==> src/rtl/ssbcc_uart_tx.sv <==
// UART transmit outport peripheral: a byte FIFO fed by the core's outport strobe, serialised 8N1/8N2.
// Define SSBCC_UART_TX_PARITY_EN to insert an even-parity bit between the data bits and the stop bit(s).
module ssbcc_uart_tx #(
  parameter int unsigned BAUD_DIV        = 868,
  parameter int unsigned FIFO_DEPTH_LOG2 = 4,
  parameter int unsigned STOP_BITS       = 1
) (
  input  logic       i_clk,
  input  logic       i_rst,
  input  logic [7:0] i_outport_data,
  input  logic       i_outport_wr,
  output logic       o_uart_tx,
  output logic       o_fifo_full,
  output logic       o_fifo_empty,
  output logic       o_busy,
  output logic       o_overflow
);

  localparam int unsigned AW        = FIFO_DEPTH_LOG2;
  localparam int unsigned PW        = AW + 1;
  localparam int unsigned DEPTH     = 1 << AW;
  localparam logic [15:0] BAUD_LOAD = 16'(BAUD_DIV - 1);
  localparam logic [2:0]  STOP_LAST = 3'(STOP_BITS - 1);
  localparam logic [PW-1:0] FULL_XOR = PW'(DEPTH);

  typedef enum logic [2:0] {
    IDLE,
    START,
    DATA,
`ifdef SSBCC_UART_TX_PARITY_EN
    PARITY,
`endif
    STOP
  } state_t;

  state_t        state;
  logic [7:0]    mem [DEPTH];
  logic [PW-1:0] wr_ptr, rd_ptr, wr_ptr_n, rd_ptr_n;
  logic [7:0]    head;
  logic [7:0]    shreg;
  logic [15:0]   baud_cnt;
  logic [2:0]    bit_cnt;
  logic          push, pop, baud_zero, stop_done;
`ifdef SSBCC_UART_TX_PARITY_EN
  logic          parity;
`endif

  assign head   = mem[rd_ptr[AW-1:0]];
  assign o_busy = ~o_fifo_empty | (state != IDLE);

  // A frame is fetched from IDLE or straight out of the final stop bit.
  always_comb begin
    push      = i_outport_wr & ~o_fifo_full;
    baud_zero = (baud_cnt == 16'd0);
    stop_done = (state == STOP) & baud_zero & (bit_cnt == STOP_LAST);
    pop       = ~o_fifo_empty & ((state == IDLE) | stop_done);
    wr_ptr_n  = wr_ptr + PW'(push);
    rd_ptr_n  = rd_ptr + PW'(pop);
  end

  always_ff @(posedge i_clk) begin
    if (push) mem[wr_ptr[AW-1:0]] <= i_outport_data;
  end

  // Pointers carry one extra wrap bit so full and empty differ only in the MSB.
  always_ff @(posedge i_clk) begin
    if (i_rst) begin
      wr_ptr       <= '0;
      rd_ptr       <= '0;
      o_fifo_empty <= 1'b1;
      o_fifo_full  <= 1'b0;
      o_overflow   <= 1'b0;
    end else begin
      wr_ptr       <= wr_ptr_n;
      rd_ptr       <= rd_ptr_n;
      o_fifo_empty <= (wr_ptr_n == rd_ptr_n);
      o_fifo_full  <= ((wr_ptr_n ^ rd_ptr_n) == FULL_XOR);
      if (i_outport_wr & o_fifo_full) o_overflow <= 1'b1;
    end
  end

  always_ff @(posedge i_clk) begin
    if (i_rst) begin
      state     <= IDLE;
      o_uart_tx <= 1'b1;
      baud_cnt  <= 16'd0;
      bit_cnt   <= 3'd0;
      shreg     <= 8'd0;
`ifdef SSBCC_UART_TX_PARITY_EN
      parity    <= 1'b0;
`endif
    end else begin
      case (state)
        IDLE: begin
          if (pop) begin
            shreg     <= head;
`ifdef SSBCC_UART_TX_PARITY_EN
            parity    <= ^head;
`endif
            o_uart_tx <= 1'b0;
            baud_cnt  <= BAUD_LOAD;
            state     <= START;
          end
        end
        START: begin
          if (baud_zero) begin
            o_uart_tx <= shreg[0];
            shreg     <= {1'b0, shreg[7:1]};
            bit_cnt   <= 3'd0;
            baud_cnt  <= BAUD_LOAD;
            state     <= DATA;
          end else begin
            baud_cnt <= baud_cnt - 16'd1;
          end
        end
        DATA: begin
          if (baud_zero) begin
            baud_cnt <= BAUD_LOAD;
            if (bit_cnt == 3'd7) begin
`ifdef SSBCC_UART_TX_PARITY_EN
              o_uart_tx <= parity;
              state     <= PARITY;
`else
              o_uart_tx <= 1'b1;
              bit_cnt   <= 3'd0;
              state     <= STOP;
`endif
            end else begin
              o_uart_tx <= shreg[0];
              shreg     <= {1'b0, shreg[7:1]};
              bit_cnt   <= bit_cnt + 3'd1;
            end
          end else begin
            baud_cnt <= baud_cnt - 16'd1;
          end
        end
`ifdef SSBCC_UART_TX_PARITY_EN
        PARITY: begin
          if (baud_zero) begin
            o_uart_tx <= 1'b1;
            bit_cnt   <= 3'd0;
            baud_cnt  <= BAUD_LOAD;
            state     <= STOP;
          end else begin
            baud_cnt <= baud_cnt - 16'd1;
          end
        end
`endif
        STOP: begin
          if (baud_zero) begin
            if (bit_cnt == STOP_LAST) begin
              // Back-to-back: the next start bit follows the last stop bit directly.
              if (pop) begin
                shreg     <= head;
`ifdef SSBCC_UART_TX_PARITY_EN
                parity    <= ^head;
`endif
                o_uart_tx <= 1'b0;
                baud_cnt  <= BAUD_LOAD;
                state     <= START;
              end else begin
                state <= IDLE;
              end
            end else begin
              bit_cnt  <= bit_cnt + 3'd1;
              baud_cnt <= BAUD_LOAD;
            end
          end else begin
            baud_cnt <= baud_cnt - 16'd1;
          end
        end
        default: state <= IDLE;
      endcase
    end
  end

endmodule

==> config.mk <==
export PLATFORM = asap7
export DESIGN_NAME = ssbcc_uart_tx
export DESIGN_NICKNAME = d
export VERILOG_FILES = /design/src/rtl/ssbcc_uart_tx.sv
export SDC_FILE = /design/constraint.sdc
export NUM_CORES = 1
export LEC_CHECK = 0
export ABC_AREA = 1
export ABC_CLOCK_PERIOD_IN_PS = 370
export BUFFER_PORTS_ARGS = -buffer_cell BUFx2_ASAP7_75t_R
export CORE_UTILIZATION = 55
export CORNER = BC
export CTS_CLUSTER_DIAMETER = 15
export DETAILED_ROUTE_END_ITERATION = 10
export PLACE_DENSITY = 0.85
export SLEW_MARGIN = 10
export SYNTH_ARGS = -nofsm -noshare
export SYNTH_HDL_FRONTEND = slang
export SYNTH_SLANG_ARGS = --single-unit
==> constraint.sdc <==
# times in ps, capacitances in fF
create_clock -name i_clk -period 370 [get_ports i_clk]
set_clock_uncertainty 5 [all_clocks]
set_input_delay 55.5 -clock i_clk [delete_from_list [all_inputs] [get_ports i_clk]]
set_output_delay 55.5 -clock i_clk [all_outputs]
set_load 10 [all_outputs]
==> impl_metrics.tcl, run 1 <==
set metrics [dict create \
    endpoint_kind "flop" \
    cts_max_level 4 \
    timing.slew.headroom_pct 53.6 \
    ioPinCount 16 \
    m2_usage_pct 22.6 \
    postSynthAreaPerCell_sq_um 0.128 \
    cts_num_sinks 171 \
    use_m3_pct 18.5 \
    num-fill-cells 1063 \
    outcome "completed" \
    dieArea_sq_um 283 \
    grt_pass1_vias 7020 \
    finalSetupTns_ps 0 \
    start_util_pct 56.1 \
    avgViaCountPerCell 7.50 \
    seq_area_sq_um 49.9 \
    cpLargestDelayFamily "simple AND/OR/NAND/NOR gates" \
    postCtsSetupBuffers 0 \
    grt_usage_pct 9.23 \
    reg2reg_slack_ps 76 \
    crit_type "reg -> reg" \
    holdWs_ps 14.8 \
    grt_max_degree 66 \
    critical_path_arrival_ps 343 \
    wl_per_cell_um 2.01 \
    die_y_um 16.8 \
    path_buf_inv 0 \
    cts.clk_slew.worst_paths_ps 14 \
    rsz0062_at_grt "false" \
    dpl.hpwl_um 1340 \
    min-delay-start "i_rst" \
    slowest_stage "DFFHQNx1" \
    synth_fp_nets 957 \
    cts_resized 0 \
    cts_made_buffers 17 \
    synth_cell_types 30 \
    worstPathMaxFanout 11 \
    core_area_sq_um 216 \
    worst_r2r_path_depth 10 \
    maxSlewViolCount 0 \
    p_leak_nw 85.3 \
    cts_tree "built" \
    fmax_mhz 3400 \
    drcViolationCount 0 \
    worstSetupStartpointType "flop" \
    seq_area_frac_synth_pct 41.2 \
    r2r-end "o_fifo_empty" \
    cp_common_cell "NAND2x2" \
    grt-busiest-layer "M2" \
    setup_viol 0 \
    die-width_um 16.8 \
    area_growth_syn_to_layout_pct 6.24 \
    grt_overflow 0 \
    maxCapViolCount 0 \
    ys_ff_latch 171 \
    wl_um 2120 \
    holdPathStages 2 \
    drive_gt1_share_pct 27.1 \
    hold_buffers 0 \
    finalCriticalPeriod_ps 294 \
    ys_warn_count 1 \
    num_vias 7894 \
    vdd_ir_drop_max_mv 9.27 \
    holdPathEnd "baud_cnt[11]" \
    hold_viol_final 0 \
    io_buffers 15 \
    clock_path_buffers 2 \
    gp_congestion 0.564 \
    ant_nets 0 \
    firstDrtPassIters 3 \
    n_antenna_cell 0 \
    min_period_over_period_pct 79.5 \
    path_cells "NAND2x2 > NAND2x2 > NAND2x2 > NOR2x2 > NAND3x2 > NOR3x1 > NAND3x1 > NAND2x2 > XOR2x1 > OAI21x1" \
    grt_use_m4_pct 1.97 \
    final_nets 942 \
    r2r_start "state[0]" \
    dr.first_iter.drc_count 140 \
    critical_path_required_ps 419 \
    powerDensity_nw_per_um2 20700 \
    hold_path_class "in -> reg" \
    row_count 54 \
    multiInputGateArea_sq_um 64.6 \
    cts_root_buffer "BUFx4" \
    cp_slowest_stage_delay_ps 57 \
    grt_pass1_wl_um 3410 \
    synthCells 946 \
    clock_latency_ps 65 \
    worst_pin_slew_ps 148 \
    synth_area_sq_um 121 \
]
[cell usage after synthesis (all sizes together)]
cell | instances | area share [%]
NAND2 | 190 | 14
NAND3 | 3 | 0.51
OR3 | 1 | 0.072
XNOR2 | 1 | 0.13
OAI22 | 1 | 0.12
OAI21 | 18 | 1.7
NOR3 | 1 | 0.13
AO221 | 3 | 0.36
AOI21 | 22 | 2.1
AO32 | 1 | 0.096
XOR2 | 10 | 1.3
AOI211 | 3 | 0.43
INV | 51 | 1.9
AND3 | 15 | 1.1
BUF | 57 | 3.5
OA211 | 9 | 0.87
OA21 | 145 | 12
AND4 | 3 | 0.25
OR4 | 3 | 0.25
DFFHQN | 171 | 41
OA22 | 1 | 0.12
NOR2 | 39 | 3.0
AO21 | 179 | 13
AND2 | 19 | 1.4
[area by class of cell]
type | instances | area share, %
Multi-Input combinational cell | 667 | 50.3
Sequential cell | 171 | 38.8
Clock buffer | 19 | 3.30
Tap cell | 108 | 2.45
Clock inverter | 13 | 1.96
Inverter | 51 | 1.79
Timing Repair Buffer | 23 | 1.44
[stage by stage]
| stage | worst slack (ps) | utilization [%] | std cells | area, sq um | total power [mW] |
|---|---|---|---|---|---|
| floorplan | 113 | - | 946 | 121 | 1.92 |
| global placement | 84.4 | 56.5 | 1020 | 122 | 1.99 |
| detailed placement | 80.3 | 56.5 | 1020 | 122 | 2.00 |
| CTS | 79.5 | 59.6 | 1052 | 129 | 2.66 |
| global route | 63.5 | 59.6 | 1052 | 129 | 2.73 |
| finish | 76.0 | 59.6 | 1052 | 129 | 2.66 |
[placed cells by master (no fill, tap or decap), types with 2 or more instances in the layout]
cell,synthesis,final
NAND2x1,180,180
AO21x1,179,179
DFFHQNx1,171,171
OA21x2,145,145
INVx1,49,48
NOR2x1,35,35
AOI21x1,22,22
AND2x2,19,19
OAI21x1,18,18
BUFx10,0,16
AND3x1,15,15
BUFx2,56,15
NAND2x2,10,10
OA211x2,9,9
XOR2x2,8,8
BUFx3,0,7
INVx3,2,5
INVx6,0,5
NOR2x2,4,4
CKINVDCx6p67,0,4
AND4x1,3,3
AO221x1,3,3
OR4x1,3,3
AOI211x1,3,3
NAND3x1,2,2
XOR2x1,2,2
BUFx24,0,2
[layer usage]
| layer | routed length, um | vias to the layer above |
|---|---|---|
| M7 | 0 | - |
| M4 | 189 | 31 |
| M3 | 1050 | 390 |
| M5 | 31 | 0 |
| M6 | 0 | 0 |
| M2 | 846 | 4331 |
| M1 | - | 3142 |
[cell families (layout without fill, tap and decap cells)]
kind of cell	Yosys count	in the layout	share of synthesized area (%)
compound gates	382	382	31.0
buf+inv	108	106	5.39
simple gates	274	274	20.9
flops	171	171	41.2
xor+xnor	11	11	1.48
[flip-flops by register name, indices dropped and copies added (netlist names)]
signal and count:
wr_ptr 5, o_fifo_empty 1, rd_ptr 5, o_fifo_full 1, o_uart_tx 1, o_overflow 1
shreg 8, bit_cnt 3, baud_cnt 16, mem 128, state 2
[where the power goes]
| part | switching (mW) | internal (mW) | total (mW) |
|---|---|---|---|
| combinational | 0.552 | 0.446 | 0.999 |
| sequential | 0.0951 | 0.888 | 0.983 |
| clock | 0.317 | 0.358 | 0.675 |
| total | 0.964 | 1.69 | 2.66 |
[worst reg2reg max path: stages, from the launching register on]
cell and delay, ps:
DFFHQNx1 57, NAND2x2 30, NAND2x2 21, NAND2x2 24, NOR2x2 17, NAND3x2 29
NOR3x1 27, NAND3x1 27, NAND2x2 16, XOR2x1 21, OAI21x1 10
[worst max-delay path by stage]
stage | cells past startpoint | slack (ps) | to | from
3_5_place_dp | 12 | 80 | o_fifo_full | baud_cnt[0]
3_3_place_gp | 12 | 84 | o_fifo_full | baud_cnt[0]
5_1_grt | 10 | 63 | o_fifo_empty | state[0]
4_1_cts | 10 | 80 | o_fifo_empty | state[0]
6_report | 10 | 76 | o_fifo_empty | state[0]
2_1_floorplan | 10 | 113 | o_fifo_empty | state[0]
Note: power is estimated with default switching activity, not from simulation.
==> run 2, diff against run 1 <==
ABC_AREA = 0   (was 1)
ABC_CLOCK_PERIOD_IN_PS = 239   (was 370)
PLACE_DENSITY = 0.87   (was 0.85)
clock period = 239 ps   (was 370 ps; I/O delays follow)
==> run 2 against run 1 <==
  * The flow now finishes with violations (negative setup slack)
  * First-iteration DRC count rose by 110%
  * Utilization up 3.5 points
  * Total power grew 69%
  * Global-route usage is 0.89 points higher
  * Setup slack worse by 83 ps
  * Non-clock buffer count increased by 100
  * Critical path depth is 1 lower
  * Area after synthesis up 2.9%
  * Hold slack lost 14 ps
  * Combinational power rose by 96%
==> impl_metrics.tcl, run 2 <==
set metrics [dict create \
    final_cell_mix "DFFHQNx1 (168), AO21x1 (119), NAND2x1 (111), INVx1 (98)" \
    row_count 55 \
    drcViolationCount 0 \
    timing.slew.headroom_pct 70.0 \
    postSynthAreaPerCell_sq_um 0.123 \
    seq_area_frac_synth_pct 40.0 \
    use_m3_pct 20.3 \
    synth_top_area_share_pct 40.0 \
    clock_path_buffers 2 \
    p_leak_nw 102 \
    ant_nets 0 \
    path_buf_inv 2 \
    die-width_um 17.0 \
    cts_tree "built" \
    firstDrtPassIters 4 \
    total_power_mw 4.49 \
    m2_usage_pct 24.6 \
    path_cells "BUFx12f > BUFx12f > NAND2x1 > OA211x2 > OR3x1 > AND3x1 > OR3x1 > OA211x2 > OA21x2" \
    maxSlewViolCount 0 \
    synth_area_sq_um 125 \
    wl_per_cell_um 2.08 \
    ys_top_cells_by_count "DFFHQNx1 (171), AO21x1 (119), NAND2x1 (113)" \
    avgViaCountPerCell 7.53 \
    grt_use_m4_pct 2.47 \
    critical_path_required_ps 294 \
    worstPathMaxFanout 6 \
    grt_usage_pct 10.1 \
    synth.most_common_cell "DFFHQNx1" \
    dr.first_iter.drc_count 295 \
    core_area_sq_um 223 \
    worst_pin_slew_ps 95.9 \
    grt_pass1_wl_um 3780 \
    synth_cell_types 37 \
    fmax_mhz 4070 \
    rsz0062_at_grt "true" \
    cts_made_buffers 17 \
    failed_checks "negative setup slack" \
    ioPinCount 16 \
    endpoint_kind "flop" \
    wl_um 2490 \
    num-fill-cells 999 \
    dpl.hpwl_um 1620 \
    synthCells 1011 \
    gp_congestion 0.588 \
    setup_viol 8 \
    synth_fp_nets 1022 \
    finalCriticalPeriod_ps 246 \
    dp.cells 1141 \
    post_synth_main_area_contributors "DFFHQNx1 (40%), AO21x1 (8.4%), NAND2x1 (7.9%)" \
    grt_pass1_vias 7866 \
    worstSetupStartpointType "flop" \
    area_growth_syn_to_layout_pct 13.0 \
    hold_viol_final 0 \
    cts_num_sinks 171 \
    worstSetupPathDepth 9 \
    cts_root_buffer "BUFx4" \
    slowest_stage "DFFHQNx3" \
    crit_type "reg -> reg" \
    ys_warn_count 1 \
    cpLargestDelayFamily "compound AO/OA/AOI/OAI gates" \
    cts.clk_slew.worst_paths_ps 16 \
    synthFlopType "DFFHQNx1" \
    powerDensity_nw_per_um2 31900 \
    synthArstFlopShare_pct 0 \
    vdd_ir_drop_max_mv 14.2 \
    setup_slack_ps -6.91 \
    min_period_over_period_pct 103 \
    start_util_pct 55.9 \
    io_buffers 15 \
    cts_max_level 4 \
    final_nets 1085 \
    n_antenna_cell 0 \
    grt_max_degree 35 \
    largest_reg_flops 128 \
    layout_commonest_cell "DFFHQNx1" \
    die_y_um 17.0 \
    clock_latency_ps 65 \
    maxCapViolCount 0 \
    critical_path_arrival_ps 301 \
    grt_overflow 0 \
    grt-busiest-layer "M2" \
    cp_slowest_stage_delay_ps 58 \
    dieArea_sq_um 291 \
    synth_top_cell_by_area "DFFHQNx1" \
    worst_r2r_path_depth 9 \
    drive_gt1_share_pct 32.9 \
    final_cells 1195 \
    ys_ff_latch 171 \
    num_vias 8998 \
    holdPathStages 2 \
    outcome "complete, but fails checks" \
    hold_path_class "in -> reg" \
]
run 2: cell types whose count changed in the layout (fill, tap and decap cells not counted), moves of 12 or more:
cell,change
OA21x2,-76
NAND2x1,-69
AOI21x1,-12
OR3x1,+50
AND3x1,+44
BUFx3,+70
OA211x2,+68
BUFx6f,+13
AO21x1,-60
INVx1,+50
NOR2x1,+40
OAI21x1,-12
run 2: power by group:
part	total (mW)	internal [mW]	switching [mW]	leakage, nW
logic	1.96	1.06	0.899	70.9
clock network	1.02	0.554	0.469	5.17
registers	1.51	1.38	0.131	25.6
run 2: worst paths after layout:
path	start	slack, ps	to
worst min register to register	mem[5][2]	40	mem[5][2]
worst min-delay path	i_outport_data[4]	0.8	mem[13][4]
worst max-delay path	rd_ptr[0]	-7	shreg[3]
worst max register to register	rd_ptr[0]	-7	shreg[3]
run 2: through the flow:
step	hold WS, ps	util (%)	setup slack, ps	cell area, sq um	setup TNS, ps
CTS	1.02	61.6	-3.82	137	-3.82
global placement	39.2	58.6	-12.2	131	-35.8
detailed placement	39.4	58.6	-15.5	131	-93.5
global route	0.0290	63.1	-10.2	141	-67.3
finish	0.814	63.1	-6.91	141	-27.4
floorplan	34.4	-	-14.0	125	-64.1
run 2: cells by family after synthesis:
| family | synth area share, % |
|---|---|
| AOI/OAI and AO/OA | 24.0 |
| DFF | 40.0 |
| buffers and inverters | 8.36 |
| and+or+nand+nor | 25.7 |
| xor gates and xnor gates | 1.86 |
run 2: repair_timing:
| action | 4_1_cts | 5_1_grt |
|---|---|---|
| pin swaps | 2 | 40 |
| cloned | 0 | 10 |
| setup endpoints to repair | 18 | 13 |
| setup buffers | 3 | 4 |
| hold endpoints to repair | 8 | 8 |
| resized for setup | 8 | 35 |
| hold buffers | 3 | 5 |
run 2: final cells by class:
| type | instances | area [sq um] | share of cell area (%) |
|---|---|---|---|
| well taps | 110 | 3.21 | 2.28 |
| inverters | 99 | 4.37 | 3.11 |
| clock buffers | 20 | 4.36 | 3.10 |
| repair buffers | 123 | 12.6 | 8.93 |
| flip-flops and latches | 171 | 49.9 | 35.5 |
| clock inverters | 10 | 1.57 | 1.12 |
| multi-input cells | 662 | 64.7 | 46.0 |
run 2: per-layer routing:
layer	share of wire (%)	wire, um
M5	1.4	36
M2	36	898
M7	0	0
M4	12	311
M6	0	0
M3	50	1240
==> run 3, diff against run 2 <==
ABC_CLOCK_PERIOD_IN_PS = 282   (was 239)
HOLD_SLACK_MARGIN = 12.0   (was not set)
PLACE_DENSITY = 0.84   (was 0.87)
clock period = 282 ps   (was 239 ps; I/O delays follow)
==> run 3 against run 2 <==
  * The run now ends clean
  * Critical endpoint unchanged
  * Hold slack better by 14 ps
  * Highest routed layer unchanged
  * Die area is the same
  * Total power shrank 22%
  * Cell area decreased by 5.8%
  * Clock power shrank 12%
  * Maximum frequency shrank 10%
  * Critical path depth fell by 2
  * Register-to-register slack better by 15 ps
  * First-iteration DRC count grew 4.7%
  * Non-clock buffer count down 71
  * Combinational power is 33% lower
==> impl_metrics.tcl, run 3 (synthesis gave the netlist of run 2 again) <==
set metrics [dict create \
    netSwitchingFraction_pct 33.1 \
    clock_path_buffers 2 \
    cp_slowest_stage_delay_ps 53 \
    wl_per_cell_um 2.07 \
    postCtsSetupBuffers 0 \
    critical_path_arrival_ps 327 \
    drive_gt1_share_pct 27.4 \
    cts_max_level 4 \
    final_cell_mix "DFFHQNx1 (170), AO21x1 (119), NAND2x1 (113), INVx1 (98), OA211x2 (77)" \
    setup_viol 0 \
    p_comb_share_pct 37.7 \
    dr.first_iter.drc_count 309 \
    n_antenna_cell 0 \
    maxCapViolCount 0 \
    cts_resized 0 \
    wl_um 2330 \
    fin_area_sq_um 132 \
    outcome "completed" \
    critical_path_required_ps 335 \
    p_clk_share_pct 25.5 \
    dpl.hpwl_um 1500 \
    largest_reg_flops 128 \
    p_int_mw 2.34 \
    cts_made_buffers 17 \
    timing.slew.headroom_pct 61.5 \
    grt_max_degree 95 \
    maxSlewViolCount 0 \
    cts_root_buffer "BUFx4" \
    path_cells "BUFx24 > OA211x2 > OR3x1 > AND3x1 > OR3x1 > OA211x2 > OA21x2" \
    firstDrtPassIters 4 \
    dieArea_sq_um 291 \
    die-width_um 17.0 \
    hold_viol_final 0 \
    grt_pass1_vias 7718 \
    grt_pass1_wl_um 3720 \
    grt_usage_pct 9.93 \
    worst_pin_slew_ps 123 \
    vdd_ir_drop_max_mv 11.4 \
    final_nets 1014 \
    fmax_mhz 3650 \
    worstSetupStartpointType "flop" \
    io_buffers 15 \
    start_util_pct 55.9 \
    grt_overflow 0 \
    layout_commonest_cell "DFFHQNx1" \
    drcViolationCount 0 \
    cts.clk_slew.worst_paths_ps 15 \
    rsz0062_at_grt "false" \
    finalSetupTns_ps 0 \
    pwr-share-seq_pct 36.8 \
    p_leak_nw 90.3 \
    area_growth_syn_to_layout_pct 6.39 \
    gp_congestion 0.572 \
    hold_buffers 10 \
    ant_nets 0 \
    endpoint_kind "flop" \
    row_count 55 \
    powerDensity_nw_per_um2 26400 \
    slowest_stage "DFFHQNx3" \
    crit_type "reg -> reg" \
    ioPinCount 16 \
    p_sw_mw 1.16 \
    worstPathMaxFanout 94 \
    dpl_cell_area_sq_um 126 \
    cts_tree "built" \
    clock_latency_ps 65 \
    num_vias 8557 \
    finalCriticalPeriod_ps 274 \
    avgViaCountPerCell 7.61 \
    cts_num_sinks 171 \
    min_period_over_period_pct 97.2 \
    core_area_sq_um 223 \
    die_y_um 17.0 \
    hold_path_class "in -> reg" \
]
[run 3: critical path: cells and delay by family (launching register included)]
kind	cells	cell delay [ps]
DFF	1	53
AOI/OAI and AO/OA	3	90
and+or+nand+nor	3	58
buffers and inverters	1	26
[run 3: metrics by stage]
step                      instances  util [%]  setup slack (ps)  power [mW]  hold slack [ps]
after floorplan                1011         -              19.6        2.52             37.7
after global placement         1083      56.3              15.8        2.61             39.4
after detailed placement       1083      56.3              11.0        2.62             39.3
after CTS                      1124      59.4              14.2        3.49             12.9
after global routing           1125      59.4              2.28        3.59             15.3
final                          1125      59.4              7.76        3.50             14.9
[run 3: metal layers]
metal | part of all wire [%] | track usage (%) | wire (um) | vias to the layer above
M1 | - | - | - | 3388
M2 | 37 | 23.6 | 865 | 4643
M3 | 50 | 20.3 | 1170 | 481
M4 | 11 | 2.52 | 254 | 45
M5 | 1.5 | 1.79 | 35 | 0
M6 | 0 | 0 | 0 | 0
M7 | 0 | 0 | 0 | -
[run 3: worst paths after layout]
path              startpoint          end  slack, ps  cells after the start
setup reg to reg   rd_ptr[0]     shreg[3]          8                      7
hold reg to reg   mem[11][2]   mem[11][2]         40                      2
setup / recovery   rd_ptr[0]     shreg[3]          8                      7
hold / removal         i_rst  baud_cnt[5]         15                      4
[run 3: power groups by stage]
stage	Combinational (mW)	Clock (mW)	Sequential, mW
3_5_place_dp	1.30	0	1.32
5_1_grt	1.37	0.922	1.30
3_3_place_gp	1.29	0	1.32
2_1_floorplan	1.22	0	1.30
6_report	1.32	0.893	1.29
4_1_cts	1.31	0.892	1.29
[run 3: final cells by class]
cell class / instances / area (sq um)
Fill cell: 1086 / 90.4
Multi-Input combinational cell: 662 / 64.3
Sequential cell: 171 / 49.9
Clock buffer: 23 / 4.94
Timing Repair Buffer: 52 / 4.64
Inverter: 99 / 4.34
Tap cell: 110 / 3.21
Clock inverter: 8 / 1.21
